## config.mk

```make
export PLATFORM = ihp-sg13g2
export DESIGN_NAME = instr_decode_ctrl_flat
export DESIGN_NICKNAME = d
export VERILOG_FILES = /design/src/rtl/instr_decode_ctrl_if.sv /design/src/rtl/instr_decode_ctrl.sv /design/src/flat_wrapper.sv
export SDC_FILE = /design/constraint.sdc
export NUM_CORES = 1
export LEC_CHECK = 0
export BUFFER_PORTS_ARGS = -buffer_cell sg13g2_buf_2
export CORE_AREA = 35 35 253 256
export CTS_CLUSTER_SIZE = 4
export DETAILED_ROUTE_END_ITERATION = 8
export DIE_AREA = 0 0 288 291
export GPL_TIMING_DRIVEN = 0
export PLACE_DENSITY = 0.57
export SYNTH_ARGS = -nofsm -noshare
export SYNTH_HDL_FRONTEND = slang
export SYNTH_SLANG_ARGS = --single-unit
```

## constraint.sdc

```tcl
create_clock -name CLK -period 8.3 [get_ports CLK]
set_clock_uncertainty 0.15 [all_clocks]
set_input_delay 2.49 -clock CLK [delete_from_list [all_inputs] [get_ports CLK]]
set_output_delay 2.49 -clock CLK [all_outputs]
set_load 0.1 [all_outputs]
```

## src/rtl/instr_decode_ctrl_if.sv

```systemverilog
// Fetch <-> decode bundle: instruction word in, branch/write-back/status out.
// master = fetch side (drives instr), slave = decode stage.
interface instr_decode_ctrl_if;
    logic [23:0] instr;
    logic        PCSrc;
    logic [7:0]  immediate;
    logic        wb_en;
    logic [3:0]  wb_addr;
    logic [7:0]  wb_data;
    logic        halted;
    logic        illegal;

    modport master (
        output instr,
        input  PCSrc, immediate, wb_en, wb_addr, wb_data, halted, illegal
    );

    modport slave (
        input  instr,
        output PCSrc, immediate, wb_en, wb_addr, wb_data, halted, illegal
    );
endinterface

```

## src/rtl/instr_decode_ctrl.sv

```systemverilog
// Decode/control stage: IF/ID register, 16x8 regfile, branch resolve, HALT.
// Ports: CLK, reset (async, active high), bus (slave: instr in;
// PCSrc/immediate to fetch, wb_en/wb_addr/wb_data, halted, illegal out).
// Optional macro ILLEGAL_TRAP_EN: opcodes 8-F set sticky illegal and halt.
module instr_decode_ctrl #(
    parameter int         NUM_REGS = 16,
    parameter logic [3:0] OPC_HALT = 4'h7
) (
    input logic CLK,
    input logic reset,
    instr_decode_ctrl_if.slave bus
);

    typedef enum logic [1:0] {RUN, FLUSH, HALTED} state_t;

    state_t      state;
    logic [23:0] ir;
    logic        ir_valid;
    logic [7:0]  regs [NUM_REGS];

    logic [3:0]  opc, rd, rs1, rs2;
    logic [7:0]  imm, a, b, res;
    logic        live, wr, take, stop, trap, wen;

    assign opc = ir[23:20];
    assign rd  = ir[19:16];
    assign rs1 = ir[15:12];
    assign rs2 = ir[11:8];
    assign imm = ir[7:0];

    // R0 is hardwired to zero on the read side.
    assign a = (rs1 == 4'd0) ? 8'd0 : regs[rs1];
    assign b = (rs2 == 4'd0) ? 8'd0 : regs[rs2];

    assign live = ir_valid && (state == RUN);

    always_comb begin
        res  = 8'd0;
        wr   = 1'b0;
        take = 1'b0;
        stop = 1'b0;
        trap = 1'b0;
        if (live) begin
            unique case (1'b1)
                (opc == 4'h1): begin res = a + b;  wr = 1'b1; end
                (opc == 4'h2): begin res = a - b;  wr = 1'b1; end
                (opc == 4'h3): begin res = imm;    wr = 1'b1; end
                (opc == 4'h4): begin res = a + imm; wr = 1'b1; end
                (opc == 4'h5): take = (a == b);
                (opc == 4'h6): take = 1'b1;
                (opc == OPC_HALT): stop = 1'b1;
`ifdef ILLEGAL_TRAP_EN
                opc[3]: trap = 1'b1;
`endif
                default: ;
            endcase
        end
    end

    assign wen = wr && (rd != 4'd0);

    assign bus.wb_en     = wen;
    assign bus.wb_addr   = wen ? rd : 4'd0;
    assign bus.wb_data   = wen ? res : 8'd0;
    assign bus.PCSrc     = take;
    assign bus.immediate = live ? imm : 8'd0;
    assign bus.halted    = (state == HALTED);

    always_ff @(posedge CLK or posedge reset) begin
        if (reset) begin
            for (int i = 0; i < NUM_REGS; i++) regs[i] <= 8'd0;
        end else if (wen) begin
            regs[rd] <= res;
        end
    end

    // The instruction fetched in the same edge as a taken branch is on
    // the wrong path, so it is latched but marked invalid (FLUSH).
    always_ff @(posedge CLK or posedge reset) begin
        if (reset) begin
            state    <= RUN;
            ir       <= 24'd0;
            ir_valid <= 1'b0;
        end else begin
            case (state)
                RUN: begin
                    if (stop || trap) begin
                        state    <= HALTED;
                        ir_valid <= 1'b0;
                    end else if (take) begin
                        state    <= FLUSH;
                        ir       <= bus.instr;
                        ir_valid <= 1'b0;
                    end else begin
                        ir       <= bus.instr;
                        ir_valid <= 1'b1;
                    end
                end
                FLUSH: begin
                    state    <= RUN;
                    ir       <= bus.instr;
                    ir_valid <= 1'b1;
                end
                HALTED: ir_valid <= 1'b0;
                default: begin
                    state    <= RUN;
                    ir_valid <= 1'b0;
                end
            endcase
        end
    end

`ifdef ILLEGAL_TRAP_EN
    logic ill_q;

    always_ff @(posedge CLK or posedge reset) begin
        if (reset)     ill_q <= 1'b0;
        else if (trap) ill_q <= 1'b1;
    end

    assign bus.illegal = ill_q;
`else
    assign bus.illegal = 1'b0;
`endif

endmodule
```

## src/flat_wrapper.sv

```systemverilog
// flat-port wrapper written by rule: the top's interface ports become plain ports
module instr_decode_ctrl_flat 
#(
    parameter int         NUM_REGS = 16,
    parameter logic [3:0] OPC_HALT = 4'h7
)
  (CLK, reset, bus_instr, bus_PCSrc, bus_immediate, bus_wb_en, bus_wb_addr, bus_wb_data, bus_halted, bus_illegal);
  instr_decode_ctrl_if bus_i ();
  input logic CLK;
  input logic reset;
  input wire logic [$bits(bus_i.instr)-1:0] bus_instr;
  output wire logic [$bits(bus_i.PCSrc)-1:0] bus_PCSrc;
  output wire logic [$bits(bus_i.immediate)-1:0] bus_immediate;
  output wire logic [$bits(bus_i.wb_en)-1:0] bus_wb_en;
  output wire logic [$bits(bus_i.wb_addr)-1:0] bus_wb_addr;
  output wire logic [$bits(bus_i.wb_data)-1:0] bus_wb_data;
  output wire logic [$bits(bus_i.halted)-1:0] bus_halted;
  output wire logic [$bits(bus_i.illegal)-1:0] bus_illegal;
  assign bus_i.instr = bus_instr;
  assign bus_PCSrc = bus_i.PCSrc;
  assign bus_immediate = bus_i.immediate;
  assign bus_wb_en = bus_i.wb_en;
  assign bus_wb_addr = bus_i.wb_addr;
  assign bus_wb_data = bus_i.wb_data;
  assign bus_halted = bus_i.halted;
  assign bus_illegal = bus_i.illegal;
  instr_decode_ctrl #(.NUM_REGS(NUM_REGS), .OPC_HALT(OPC_HALT)) u_core (.CLK(CLK), .reset(reset), .bus(bus_i));
endmodule
```

## Yosys cells after proc, flatten, opt, wreduce, memory -nomap -nowiden

Index checks and enable logic that the tools add are counted.

| word-level totals | value |
|---|---|
| register bits after elaboration | 155 |
| input bits | 26 |
| output and inout port bits | 24 |
| logic and storage cells | 83 |

| operators by class | value |
|---|---|
| $add $sub $neg | 3 |
| magnitude comparators | 4 |
| equality and inequality tests | 12 |
| muxes and demuxes | 30 |
| bitwise gates (word level) | 4 |
| reductions and logical operators | 11 |

Operators with widths:

| cell | count |
|---|---|
| $bwmux W128 | 1 |
| $mux W8 | 10 |
| $bmux W8 S4 | 2 |
| $pmux W24 S2 | 1 |
| $demux W8 S4 | 1 |
| $pmux W8 S4 | 1 |
| $mux W24 | 1 |
| $add A8 B8 Y8 | 2 |
| $eq A4 B3 Y1 const B | 4 |
| $ge A5 B5 Y1 const B | 3 |
| $not A4 Y5 | 3 |
| $eq A4 B2 Y1 const B | 2 |
| $eq A8 B8 Y1 | 1 |
| $logic_not A4 Y1 | 2 |
| $sub A8 B8 Y8 | 1 |
| $mux W1 | 7 |
| $lt A5 B1 Y1 const B | 1 |
| $eq A4 B1 Y1 const B | 1 |
| $mux W2 | 2 |
| $mux W4 | 1 |
| $pmux W1 S2 | 2 |
| $pmux W2 S2 | 1 |
| $reduce_and A2 Y1 | 2 |
| $reduce_bool A4 Y1 | 1 |
| other kinds (9) | 11 |

## Logic depth before layout (Yosys ltp)

Gate-level depths: netlist of run 1.

| depth | value |
|---|---|
| word-level depth | 11 |
| depth in mapped cells | 17 |
| mapped depth without buffers | 11 |

## Worst setup path after synthesis of run 1

OpenSTA, ideal clock, no wires.

| path | value |
|---|---|
| path kind | flip-flop to output port |
| from | reg u_core.ir[14] |
| to | out bus_wb_data[6] |
| arrival time | 2506 ps |
| data required time | 5660 ps |
| slack | 3154 ps |
| cell stages (with the launch flop) | 16 |
| buffers on the path | 4 |
| cell sequence | dfrbpq_1 buf_16 mux2_1 mux2_1 mux4_1 buf_2 nor4_1 nand3b_1 a21o_1 a221oi_1 o21ai_1 xor2_1 a22oi_1 buf_4 buf_16 nor2_1 |

| on the way | value |
|---|---|
| word-level cells in the longest chain between the ends | 9 |
| elaborated cells on any way between the ends | 12 |
| classes of those cells | 3 x add/sub; 7 x mux; 1 x bitwise; 1 x reduce/logical |

RTL lines:

| what | line | text |
|---|---|---|
| start: declaration | instr_decode_ctrl.sv:17 | `logic [23:0] ir;` |
| start signal: assignment | instr_decode_ctrl.sv:92 | `ir <= bus.instr;` |
| start signal: assignment | instr_decode_ctrl.sv:95 | `ir <= bus.instr;` |
| start signal: assignment | instr_decode_ctrl.sv:101 | `ir <= bus.instr;` |
| $not A4 Y5 (implied by the code) | instr_decode_ctrl.sv:32 | `assign a = (rs1 == 4'd0) ? 8'd0 : regs[rs1];` |
| $bmux W8 S4 | instr_decode_ctrl.sv:32 |  |
| $mux W8 (implied by the code) (2 in series) | instr_decode_ctrl.sv:32 |  |
| $mux W8 (*) | instr_decode_ctrl.sv:32 |  |
| $add A8 B8 Y8, or another cell as far along | instr_decode_ctrl.sv:48 | `(opc == 4'h4): begin res = a + imm; wr = 1'b1; end` |
| $pmux W8 S4 (*) | instr_decode_ctrl.sv:44 | `unique case (1'b1)` |
| $mux W8 (*) | instr_decode_ctrl.sv:43 | `if (live) begin` |
| $mux W8 (*) | instr_decode_ctrl.sv:64 | `assign bus.wb_data = wen ? res : 8'd0;` |
| end: declaration | flat_wrapper.sv:16 | `output wire logic [$bits(bus_i.wb_data)-1:0] bus_wb_data;` |

Every way passes the cells marked *; elsewhere a longest branch is shown, timed or not. The select of a mux whose other input is x is not followed.

## Worst setup path after layout of run 1

| path | value |
|---|---|
| from | reg u_core.ir[10] |
| to | out bus_wb_data[7] |

| on the way | value |
|---|---|
| word-level cells in the longest chain between the ends | 9 |
| elaborated cells on any way between the ends | 11 |
| classes of those cells | 2 x add/sub; 7 x mux; 1 x bitwise; 1 x reduce/logical |

RTL lines:

| what | line | text |
|---|---|---|
| $not A4 Y5 (implied by the code) | instr_decode_ctrl.sv:33 | `assign b = (rs2 == 4'd0) ? 8'd0 : regs[rs2];` |
| $bmux W8 S4 | instr_decode_ctrl.sv:33 |  |
| $mux W8 (implied by the code) (2 in series) | instr_decode_ctrl.sv:33 |  |
| $mux W8 (*) | instr_decode_ctrl.sv:33 |  |
| $sub A8 B8 Y8 or $add A8 B8 Y8 (tied branches) | instr_decode_ctrl.sv:46, instr_decode_ctrl.sv:45 |  |
| $pmux W8 S4 (*) | instr_decode_ctrl.sv:44 |  |
| $mux W8 (*) | instr_decode_ctrl.sv:43 |  |
| $mux W8 (*) | instr_decode_ctrl.sv:64 |  |

Marked as above.

==> run metrics, run 1 <==
status=complete, but fails checks; failing checks=max-fanout violations; worst slew pin tran=465 ps; Sw Pwr=0.00108 W; Pint=between 0.002 and 0.0025 W; clock share of power=approximately a quarter; min-delay worst type=reg2reg; Req. time, crit path=5660 ps; port bufs=48; DPL Wire Length=31.6 mm; post-CTS setup repair buffer count=0; Hold Slack=143 ps; share of cells above drive strength 1=approximately 15%; post-synth net total=829; clk sink count=roughly 150; first drt pass iteration count=5; sw frac=30.4%; gr usage total=6.43%; f_max=roughly 0.15 GHz; Clock Pin Slew Worst Setup and Hold Paths=30 ps; TNS Setup=0 ps; Pwr Total=0.00354 W; final setup fails=0; DR vias=7030; grt ovf=0; Max VDD drop=2.38 mV; Register Area=0.00720 mm2; Critical Path AT=4180 ps; pin count of the biggest net entering global routing=17; Routed Antenna Nets=0; Hold-fix buffers, CTS=0; Setup WS pre-CTS=roughly 1900 ps; final hold viol count=0; fillers=2838; post-synthesis cell type count=37; std cell rows=57; Clk Latency, worst-skew pair=approximately 380 ps; CP endpoint kind=output pin; Via density=7.09; number of global-route vias before repair=7305; IO Pins=50; Nets=around 1000; top cell type's share of synthesized area=44.0%; Pleak=1870 nW; Syn Std Cell Area=between 0.015 and 0.02 mm2; combinational share of power=40.0%; CTS tree=built; top cells by area, synth=dfrbpq_1 44%, mux2_1 18%, mux4_1 11%; Crit Path Max Fanout=8; #FFs+latches synth=147; Mapped Cells=roughly 800; ANT cells=0; die area=0.0838 mm2; kind of critical path=reg2out; post_cts resized=0; die width=288 um; Critical Path Source Type=flip-flop; reg2reg start=u_core.ir[14]$_DFFE_PP0P_; Root Driver=buf_8; post-DR wirelength/cell=about 42 um; area delta synth->final=15.7%; initial core utilization=between 30% and 40%; YS warnings=1; Slew headroom=81.5%; power per cell area=187 mW/mm2; max-fanout violation count=1; Tmin final=6820 ps; # Taps=0; TritonCTS buffer count=49; gp weighted congestion=0.504; H-tree levels=5; sequential area share after synthesis=approximately 44%; Final Slew Violations=0; initial antenna violation count=0; register share of total power=36.2%; Clock Path Buffers=3; Multi-input gate area=0.00814 mm2; core area=0.0470 mm2; period utilization=82.2%; syn_area_per_cell=20.4 um2; DR DRC count=0; RSZ-0062 raised after global routing=no; MaxCap Viol Count=0; Synth Flop Type=dfrbpq_1; Final WS setup=1480 ps; Min-Delay Startpoint=u_core.state[1]$_DFFE_PP0P_; initial drt markers=328; Synth area leader=dfrbpq_1; global-route wire length before repair=59.6 mm; DIE HEIGHT=~290 um; CP Launch Point=u_core.ir[10]$_DFFE_PP0P_; Routed Wire Length=41.3 mm
-- path summary, 6_finish.rpt --
path / slack, ps / cells past startpoint / endpoint
max: 1480 / 21 / bus_wb_data[7]
min: 140 / 1 / u_core.ir_valid$_DFF_PP0_
max reg2reg: 4390 / 19 / u_core.regs[86]$_DFFE_PP0P_
min reg2reg: 140 / 1 / u_core.ir_valid$_DFF_PP0_
max in group asynchronous: 4630 / 6 / u_core.regs[58]$_DFFE_PP0P_
min in group asynchronous: 2460 / 3 / u_core.ir[7]$_DFFE_PP0P_
-- Yosys cell counts, types with 3 or more instances --
master,instances
a21o_1,8
a21oi_1,18
a221oi_1,12
a22oi_1,13
and2_1,30
and3_1,4
and4_1,3
buf_1,38
buf_16,4
buf_2,17
buf_4,9
buf_8,8
dfrbpq_1,147
inv_1,15
inv_2,3
mux2_1,159
mux4_1,49
nand2_1,62
nand2b_1,13
nand3_1,10
nand4_1,3
nor2_1,41
nor2b_1,17
nor3_1,15
nor4_1,5
nor4_2,4
o21ai_1,59
or2_1,5
or3_1,3
xnor2_1,17
xor2_1,5
-- power groups by stage --
stage	Sequential, W	Clock [W]	Combinational (W)
final	0.00128	0.000843	0.00141
after detailed placement	0.00129	0	0.00141
after floorplan	0.00126	0	0.00107
after global placement	0.00130	0	0.00134
after CTS	0.00128	0.000845	0.00141
after global routing	0.00130	0.000878	0.00151
-- placed cells by master, fill, tap and decap left out, types with 28 or more instances in the layout --
master    instances
buf_1           116
dfrbpq_1        147
buf_2            65
nor2_1           41
buf_8            41
mux4_1           49
mux2_1          159
o21ai_1          59
nand2_1          62
and2_1           30
inv_1            28
-- critical path: stages (launching register included) --
cell,delay (ps)
dfrbpq_1,190
buf_8,80
buf_1,370
buf_16,180
buf_1,290
buf_4,220
buf_1,250
mux4_1,200
o21ai_1,100
o21ai_1,120
nor2_1,130
a221oi_1,70
a221oi_1,210
a21oi_1,230
a21o_1,160
and4_1,90
o21ai_1,150
buf_2,180
buf_8,100
buf_1,160
and2_1,130
buf_2,220
-- registers in the layout (all words and copies together) (netlist names) --
register,cells
u_core.ir_valid,1
u_core.regs,120
u_core.state,2
u_core.ir,24
-- metal layers --
layer / global-route usage [%] / up-vias / wire length, um
Metal5: 0 / - / 20
Metal4: 0.131 / 5 / 1520
Metal3: 11.1 / 184 / 19800
Metal2: 14.8 / 3398 / 20000
Metal1: - / 3443 / -
-- through the flow --
| step | instance area [um2] | instances | util, % |
|---|---|---|---|
| 2_1_floorplan | 16400 | 803 | - |
| 3_3_place_gp | 16800 | 851 | 35.8 |
| 3_5_place_dp | 17400 | 929 | 37.0 |
| 4_1_cts | 19000 | 991 | 40.4 |
| 5_1_grt | 19000 | 991 | 40.4 |
| 6_report | 19000 | 991 | 40.4 |
-- cells by family (layout without fill, tap and decap cells) --
family	count (synthesis)	in the layout	share of synthesized area (%)
xor+xnor	22	22	1.95
flops	147	147	44.0
buf+inv	94	282	6.31
compound gates	110	110	6.81
simple gates	220	220	11.8
other cells	1	1	0.0443
mux	209	209	29.1
-- area by class of cell --
class | count | share of cell area, %
buffer | 76 | 4.91
clock buffer | 49 | 7.93
clock inverter | 13 | 0.373
inverter | 18 | 0.546
multi-input combinational | 561 | 42.9
sequential | 147 | 38.0
tie | 1 | 0.0383
timing repair buffer | 126 | 5.28
Note: power is estimated with default switching activity, not from simulation.
==> run 2: changes to the inputs <==
==> constraint.sdc (replaced) <==
create_clock -name CLK -period 6.5 [get_ports CLK]
set_clock_uncertainty 0.15 [all_clocks]
set_input_delay 1.95 -clock CLK [delete_from_list [all_inputs] [get_ports CLK]]
set_output_delay 1.95 -clock CLK [all_outputs]
set_load 0.1 [all_outputs]
==> run 2 against run 1 <==
The run still ends with max-fanout violations unresolved. Sequential power is 28% higher. Hold slack hardly changed. Clock-buffer cell count did not move. Die area stayed put. Combinational power is 28% higher. First-iteration DRC count down 6.1%. Register-to-register slack got worse by 1600 ps. Critical path depth shrank 1. Non-clock buffer count stayed put. Worst setup slack got worse by 1100 ps. Core utilization about the same. Global-route usage unchanged. Critical path type unchanged. Largest cell class unchanged.
==> run metrics, run 2 (same netlist as run 1, synthesis figures left out) <==
status=complete, but fails checks; failing checks=max-fanout violations; post-CTS setup repair buffer count=0 (unchanged); r2r endpoint=u_core.regs[86]$_DFFE_PP0P_; Critical Path Source Type=flip-flop; placed cell area=0.0174 mm2 (unchanged); power per cell area=238 mW/mm2 (+28%); share of cells above drive strength 1=15.0% (+0.30 points); global-route wire length before repair=59.6 mm (unchanged); period utilization=94.1%; post-DR wirelength/cell=41.7 um (about the same); Clock Path Buffers=3 (unchanged); post_cts resized=0 (unchanged); max-fanout violation count=1 (unchanged); Final Slew Violations=0 (unchanged); die area=0.0838 mm2 (unchanged); Routed Antenna Nets=0 (unchanged); worst reg2reg setup slack=2760 ps (-1630 ps); largest registers=u_core.regs (120), u_core.ir (24), u_core.state (2); Via density=7.13 (+0.51%); final setup fails=0 (unchanged); first drt pass iteration count=5 (unchanged); DR DRC count=0 (unchanged); TritonCTS buffer count=49 (unchanged); Sw Pwr=0.00138 W (+28%); Metal2 Wirelength=19.9 mm (-0.37%); Clock Pin Slew Worst Setup and Hold Paths=30 ps (about the same); CP endpoint kind=output pin; DPL Wire Length=31.6 mm (unchanged); initial antenna violation count=0 (unchanged); min-delay worst type=reg2reg; # Taps=0 (unchanged); Hold-fix buffers, CTS=0 (unchanged); Crit Path Max Fanout=8 (unchanged); Pint=0.00314 W (+28%); pin count of the biggest net entering global routing=17 (unchanged); worst hold path depth=1 (unchanged); gp weighted congestion=0.504 (unchanged); IO Pins=50 (unchanged); Clk Latency, worst-skew pair=380 ps (about the same); ANT cells=0 (unchanged); f_max=0.164 GHz; DR vias=7066 (+0.51%); std cell rows=57 (unchanged); reg2reg start=u_core.ir[14]$_DFFE_PP0P_; Top cell by count, worst path=buf_2; H-tree levels=5 (unchanged); Routed Wire Length=41.3 mm (about the same); CP max stage delay=320 ps (-50 ps); Root Driver=buf_8; CTS tree=built; Routed Metal3 length=19.8 mm (about the same); clk sink count=147 (unchanged); Min-Delay Startpoint=u_core.state[1]$_DFFE_PP0P_; MaxCap Viol Count=0 (unchanged); Tmin final=6110 ps; final hold viol count=0 (unchanged); Metal4 WL=1.50 mm (-1.1%); Nets=1006 (unchanged); area delta synth->final=15.8% (about the same); kind of critical path=reg2out; gr usage total=6.43% (unchanged); Pwr Total=0.00452 W (+28%); Critical Path AT=4010 ps (-170 ps); highest routed metal layer=Metal5; commonest non-fill, non-tap cells in the layout=159 x mux2_1, 147 x dfrbpq_1, 113 x buf_1; grt ovf=0 (unchanged); Slew headroom=81.2% (-0.21 points); commonest non-fill, non-tap cell in the layout=mux2_1; clock share of power=23.8% (about the same); worst min-delay path endpoint=u_core.ir_valid$_DFF_PP0_; Pleak=1870 nW (about the same); Critical Path, Cell by Cell=buf_16, buf_2, buf_8, buf_1, buf_2, buf_1, nor2b_1, a22oi_1, mux4_1, nor3_1, nor4_2, a221oi_1, xor2_1, and2_1, a21o_1, buf_2, buf_8, buf_1, and2_1, buf_2; Req. time, crit path=4400 ps (-1260 ps); TNS Setup=0 ps (unchanged); initial drt markers=308 (-6.1%); worst r2r path cells=19 (unchanged); die width=288 um (unchanged); max FFs per register=120 (unchanged); worst slew pin tran=470 ps (+5.36 ps); combinational share of power=40.0% (about the same); DIE HEIGHT=291 um (unchanged); register share of total power=36.2% (about the same); fin area=0.0190 mm2 (about the same); Max VDD drop=3.03 mV (+27%); most flop-heavy register=u_core.regs; port bufs=48 (unchanged); core area=0.0470 mm2 (unchanged); initial core utilization=34.9% (unchanged); sw frac=30.5% (about the same); RSZ-0062 raised after global routing=no; number of global-route vias before repair=7305 (unchanged); critical path's slowest cell=buf_1
==> run 2: changes by cell type in the layout (fill, tap and decap cells not counted) <==
cell   previous run  this run
buf_1           116       113
buf_2            65        68
==> run 2: power groups by stage <==
stage | Combinational [W] | Clock (W) | Sequential [W]
global placement | 0.00171 | 0 | 0.00166
finish | 0.00181 | 0.00108 | 0.00164
CTS | 0.00180 | 0.00108 | 0.00164
floorplan | 0.00137 | 0 | 0.00161
detailed placement | 0.00179 | 0 | 0.00165
global route | 0.00192 | 0.00112 | 0.00166
==> run 2: cell type report <==
| cell class | count | area, um2 |
|---|---|---|
| timing repair buffer | 126 | 1010 |
| clock buffer | 49 | 1500 |
| clock inverter | 13 | 70.8 |
| buffer | 76 | 931 |
| sequential | 147 | 7200 |
| fill | 2837 | 28000 |
| multi-input combinational | 561 | 8140 |
| tie | 1 | 7.26 |
| inverter | 18 | 103 |
==> run 2: metrics by stage <==
step	std cells	hold slack (ps)	setup slack, ps	util [%]
2_1_floorplan	803	112	1690	-
3_3_place_gp	851	134	535	35.8
3_5_place_dp	929	136	617	37.0
4_1_cts	991	145	205	40.4
5_1_grt	991	166	72.3	40.4
6_report	991	143	387	40.4
==> run 2: critical path, delay by kind of cell (launching register included) <==
family | cells | cell delay [ps]
buffers and inverters | 10 | 1890
and+or+nand+nor | 5 | 720
AOI/OAI and AO/OA | 3 | 390
muxes | 1 | 270
DFF | 1 | 210
xor gates and xnor gates | 1 | 150
==> run 2: worst max-delay path by stage <==
stage / startpoint / to / slack (ps)
floorplan: reset / u_core.ir[0]$_DFFE_PP0P_ / 1690
global placement: reset / u_core.regs[55]$_DFFE_PP0P_ / 540
detailed placement: u_core.ir[10]$_DFFE_PP0P_ / bus_wb_data[7] / 620
CTS: u_core.ir[10]$_DFFE_PP0P_ / bus_wb_data[7] / 200
global route: u_core.ir[13]$_DFFE_PP0P_ / bus_wb_data[7] / 70
finish: u_core.ir[14]$_DFFE_PP0P_ / bus_wb_data[5] / 390
==> run 2: metal layers <==
metal / vias to the layer above / track usage [%]
Metal3: 202 / 11.1
Metal1: 3445 / -
Metal5: - / 0
Metal4: 9 / 0.131
Metal2: 3410 / 14.8
==> run 3: changes to the inputs <==
--- a/config.mk
+++ b/config.mk
@@ -6,12 +6,12 @@
 export NUM_CORES = 1
 export LEC_CHECK = 0
 export BUFFER_PORTS_ARGS = -buffer_cell sg13g2_buf_2
-export CORE_AREA = 35 35 253 256
+export CORE_AREA = 35 35 227 230
 export CTS_CLUSTER_SIZE = 4
 export DETAILED_ROUTE_END_ITERATION = 8
-export DIE_AREA = 0 0 288 291
+export DIE_AREA = 0 0 262 265
 export GPL_TIMING_DRIVEN = 0
-export PLACE_DENSITY = 0.57
+export PLACE_DENSITY = 0.69
 export SYNTH_ARGS = -nofsm -noshare
 export SYNTH_HDL_FRONTEND = slang
 export SYNTH_SLANG_ARGS = --single-unit
==> run 3 against run 2 <==
The flow still finishes with violations (max-fanout violations). Register-to-register slack worse by 100 ps. Maximum frequency fell by 1.9%. Total power about the same. Non-clock buffer count is 1 lower. Core utilization up 12 points. Sequential share of layout area is essentially flat. Sequential power barely moved. Via count up 0.55%. Hold slack got worse by 0.94 ps. Worst setup slack got worse by 120 ps. Die area shrank 17%. Wire length shrank 2.8%.
==> run metrics, run 3 (same netlist as run 1, synthesis figures left out) <==
TNS Setup=0 ps (unchanged); power per cell area=238 mW/mm2 (+0.14%); TritonCTS buffer count=49 (unchanged); DPL Wire Length=30.2 mm (-4.6%); commonest non-fill, non-tap cells in the layout=159 x mux2_1, 147 x dfrbpq_1, 114 x buf_1; crit path to=bus_wb_data[7]; CP Launch Point=u_core.ir[10]$_DFFE_PP0P_; failing checks=max-fanout violations; Req. time, crit path=4400 ps (about the same); clock share of power=23.8% (about the same); final hold viol count=0 (unchanged); Via density=7.18 (+0.65%); RSZ-0062 raised after global routing=no; register share of total power=36.3% (about the same); Routed Antenna Nets=0 (unchanged); # Taps=0 (unchanged); worst reg2reg setup slack=2660 ps (-100 ps); Critical Path Source Type=flip-flop; Nets=1005 (-0.099%); number of global-route vias before repair=7198 (-1.5%); period utilization=95.9% (+1.9 points); combinational share of power=39.9% (about the same); Clock Pin Slew Worst Setup and Hold Paths=30 ps (about the same); Slew headroom=82.2% (+0.97 points); min-delay worst type=reg2reg; area delta synth->final=15.7% (about the same); reg2reg start=u_core.ir[10]$_DFFE_PP0P_; largest registers=u_core.regs (120), u_core.ir (24), u_core.state (2); max FFs per register=120 (unchanged); Pint=0.00314 W (about the same); gr usage total=7.57% (+1.1 points); f_max=0.160 GHz (-1.9%); Clock Path Buffers=3 (unchanged); gp weighted congestion=0.500 (-0.75%); worst r2r path cells=20 (+1); Final Slew Violations=0 (unchanged); Max VDD drop=2.96 mV (-2.2%); Tmin final=6230 ps (+121 ps); commonest non-fill, non-tap cell in the layout=mux2_1; sw frac=30.5% (+0.095 points); grt ovf=0 (unchanged); Hold Slack=142 ps (-0.941 ps); initial drt markers=405 (+31%); IO Pins=50 (unchanged); CP endpoint kind=output pin; Setup WS pre-CTS=648 ps (+30.7 ps); ANT cells=0 (unchanged); r2r endpoint=u_core.regs[47]$_DFFE_PP0P_; die area=0.0694 mm2 (-17%); fin util=52.4% (+12 points); CTS tree=built; Final WS setup=266 ps (-121 ps); die width=262 um (-9.0%); DIE HEIGHT=265 um (-8.9%); Pleak=1210 nW (-35%); status=complete, but fails checks; pin count of the biggest net entering global routing=17 (unchanged); placed cell area=0.0174 mm2 (about the same); DR vias=7105 (+0.55%); Root Driver=buf_8; MaxCap Viol Count=0 (unchanged); worst slew pin tran=446 ps (-24.2 ps); max-fanout violation count=1 (unchanged); Critical Path AT=4130 ps (+120 ps); port bufs=48 (unchanged); first drt pass iteration count=5 (unchanged); DR DRC count=0 (unchanged); final setup fails=0 (unchanged); H-tree levels=5 (unchanged); clk sink count=147 (unchanged); std cell rows=50 (-12%); global-route wire length before repair=58.3 mm (-2.2%); fin area=0.0190 mm2 (about the same); Sw Pwr=0.00138 W (+0.40%); initial core utilization=45.3% (+10 points); kind of critical path=reg2out; initial antenna violation count=0 (unchanged); Routed Wire Length=40.2 mm (-2.8%); share of cells above drive strength 1=14.8% (-0.19 points); Crit Path Max Fanout=8 (unchanged); most flop-heavy register=u_core.regs; post-DR wirelength/cell=40.6 um (-2.7%); Clk Latency, worst-skew pair=370 ps (about the same); core area=0.0362 mm2 (-23%)
run 3: how the worst min path moves through the flow:
stage,endpoint,from,depth (start not counted)
detailed placement,u_core.regs[46]$_DFFE_PP0P_,u_core.regs[46]$_DFFE_PP0P_,2
floorplan,u_core.ir_valid$_DFF_PP0_,u_core.state[1]$_DFFE_PP0P_,1
global route,u_core.regs[28]$_DFFE_PP0P_,u_core.regs[28]$_DFFE_PP0P_,2
finish,u_core.regs[46]$_DFFE_PP0P_,u_core.regs[46]$_DFFE_PP0P_,2
CTS,u_core.regs[46]$_DFFE_PP0P_,u_core.regs[46]$_DFFE_PP0P_,2
global placement,u_core.regs[46]$_DFFE_PP0P_,u_core.regs[46]$_DFFE_PP0P_,2
run 3: timing repair:
action / in CTS / in global routing
resized for setup: 0 / 1
endpoints found under the setup margin: 0 / 2
setup buffers: 0 / 0
hold buffers: 0 / 0
run 3: metal layers:
layer   vias up  GRT usage, %  wire (um)
Metal4        2         0.315       1450
Metal1     3433             -          -
Metal3      190          12.7      18900
Metal5        -             0         24
Metal2     3480          17.8      19800
run 3: power groups by stage:
stage	clock [W]	sequential [W]	combinational, W
2_1_floorplan	0	0.00161	0.00137
3_5_place_dp	0	0.00165	0.00178
3_3_place_gp	0	0.00165	0.00168
5_1_grt	0.00111	0.00166	0.00191
4_1_cts	0.00107	0.00164	0.00179
6_report	0.00108	0.00164	0.00180
run 3: through the flow:
step	instances	total power, W
after floorplan	803	0.00299
after global placement	851	0.00334
after detailed placement	928	0.00343
after CTS	990	0.00450
after global routing	990	0.00468
final	990	0.00452
run 3: area by class of cell:
cell class / instances / area (um2)
Tie cell: 1 / 7.26
Buffer: 76 / 931
Clock inverter: 13 / 70.8
Timing Repair Buffer: 125 / 996
Fill cell: 1962 / 17200
Multi-Input combinational cell: 561 / 8140
Inverter: 18 / 103
Sequential cell: 147 / 7200
Clock buffer: 49 / 1500
run 3: critical path: stages (launching register included):
cell      delay (ps)
dfrbpq_1         180
buf_8             80
buf_1            330
buf_16           170
buf_1            280
buf_4            220
buf_1            250
mux2_1           220
mux4_1           210
mux2_1           180
mux2_1           160
nor2_1           110
or2_1            100
a221oi_1          50
o21ai_1          170
mux2_1           200
o21ai_1           70
buf_2            170
buf_8            100
buf_1            160
and2_1           130
buf_2            210
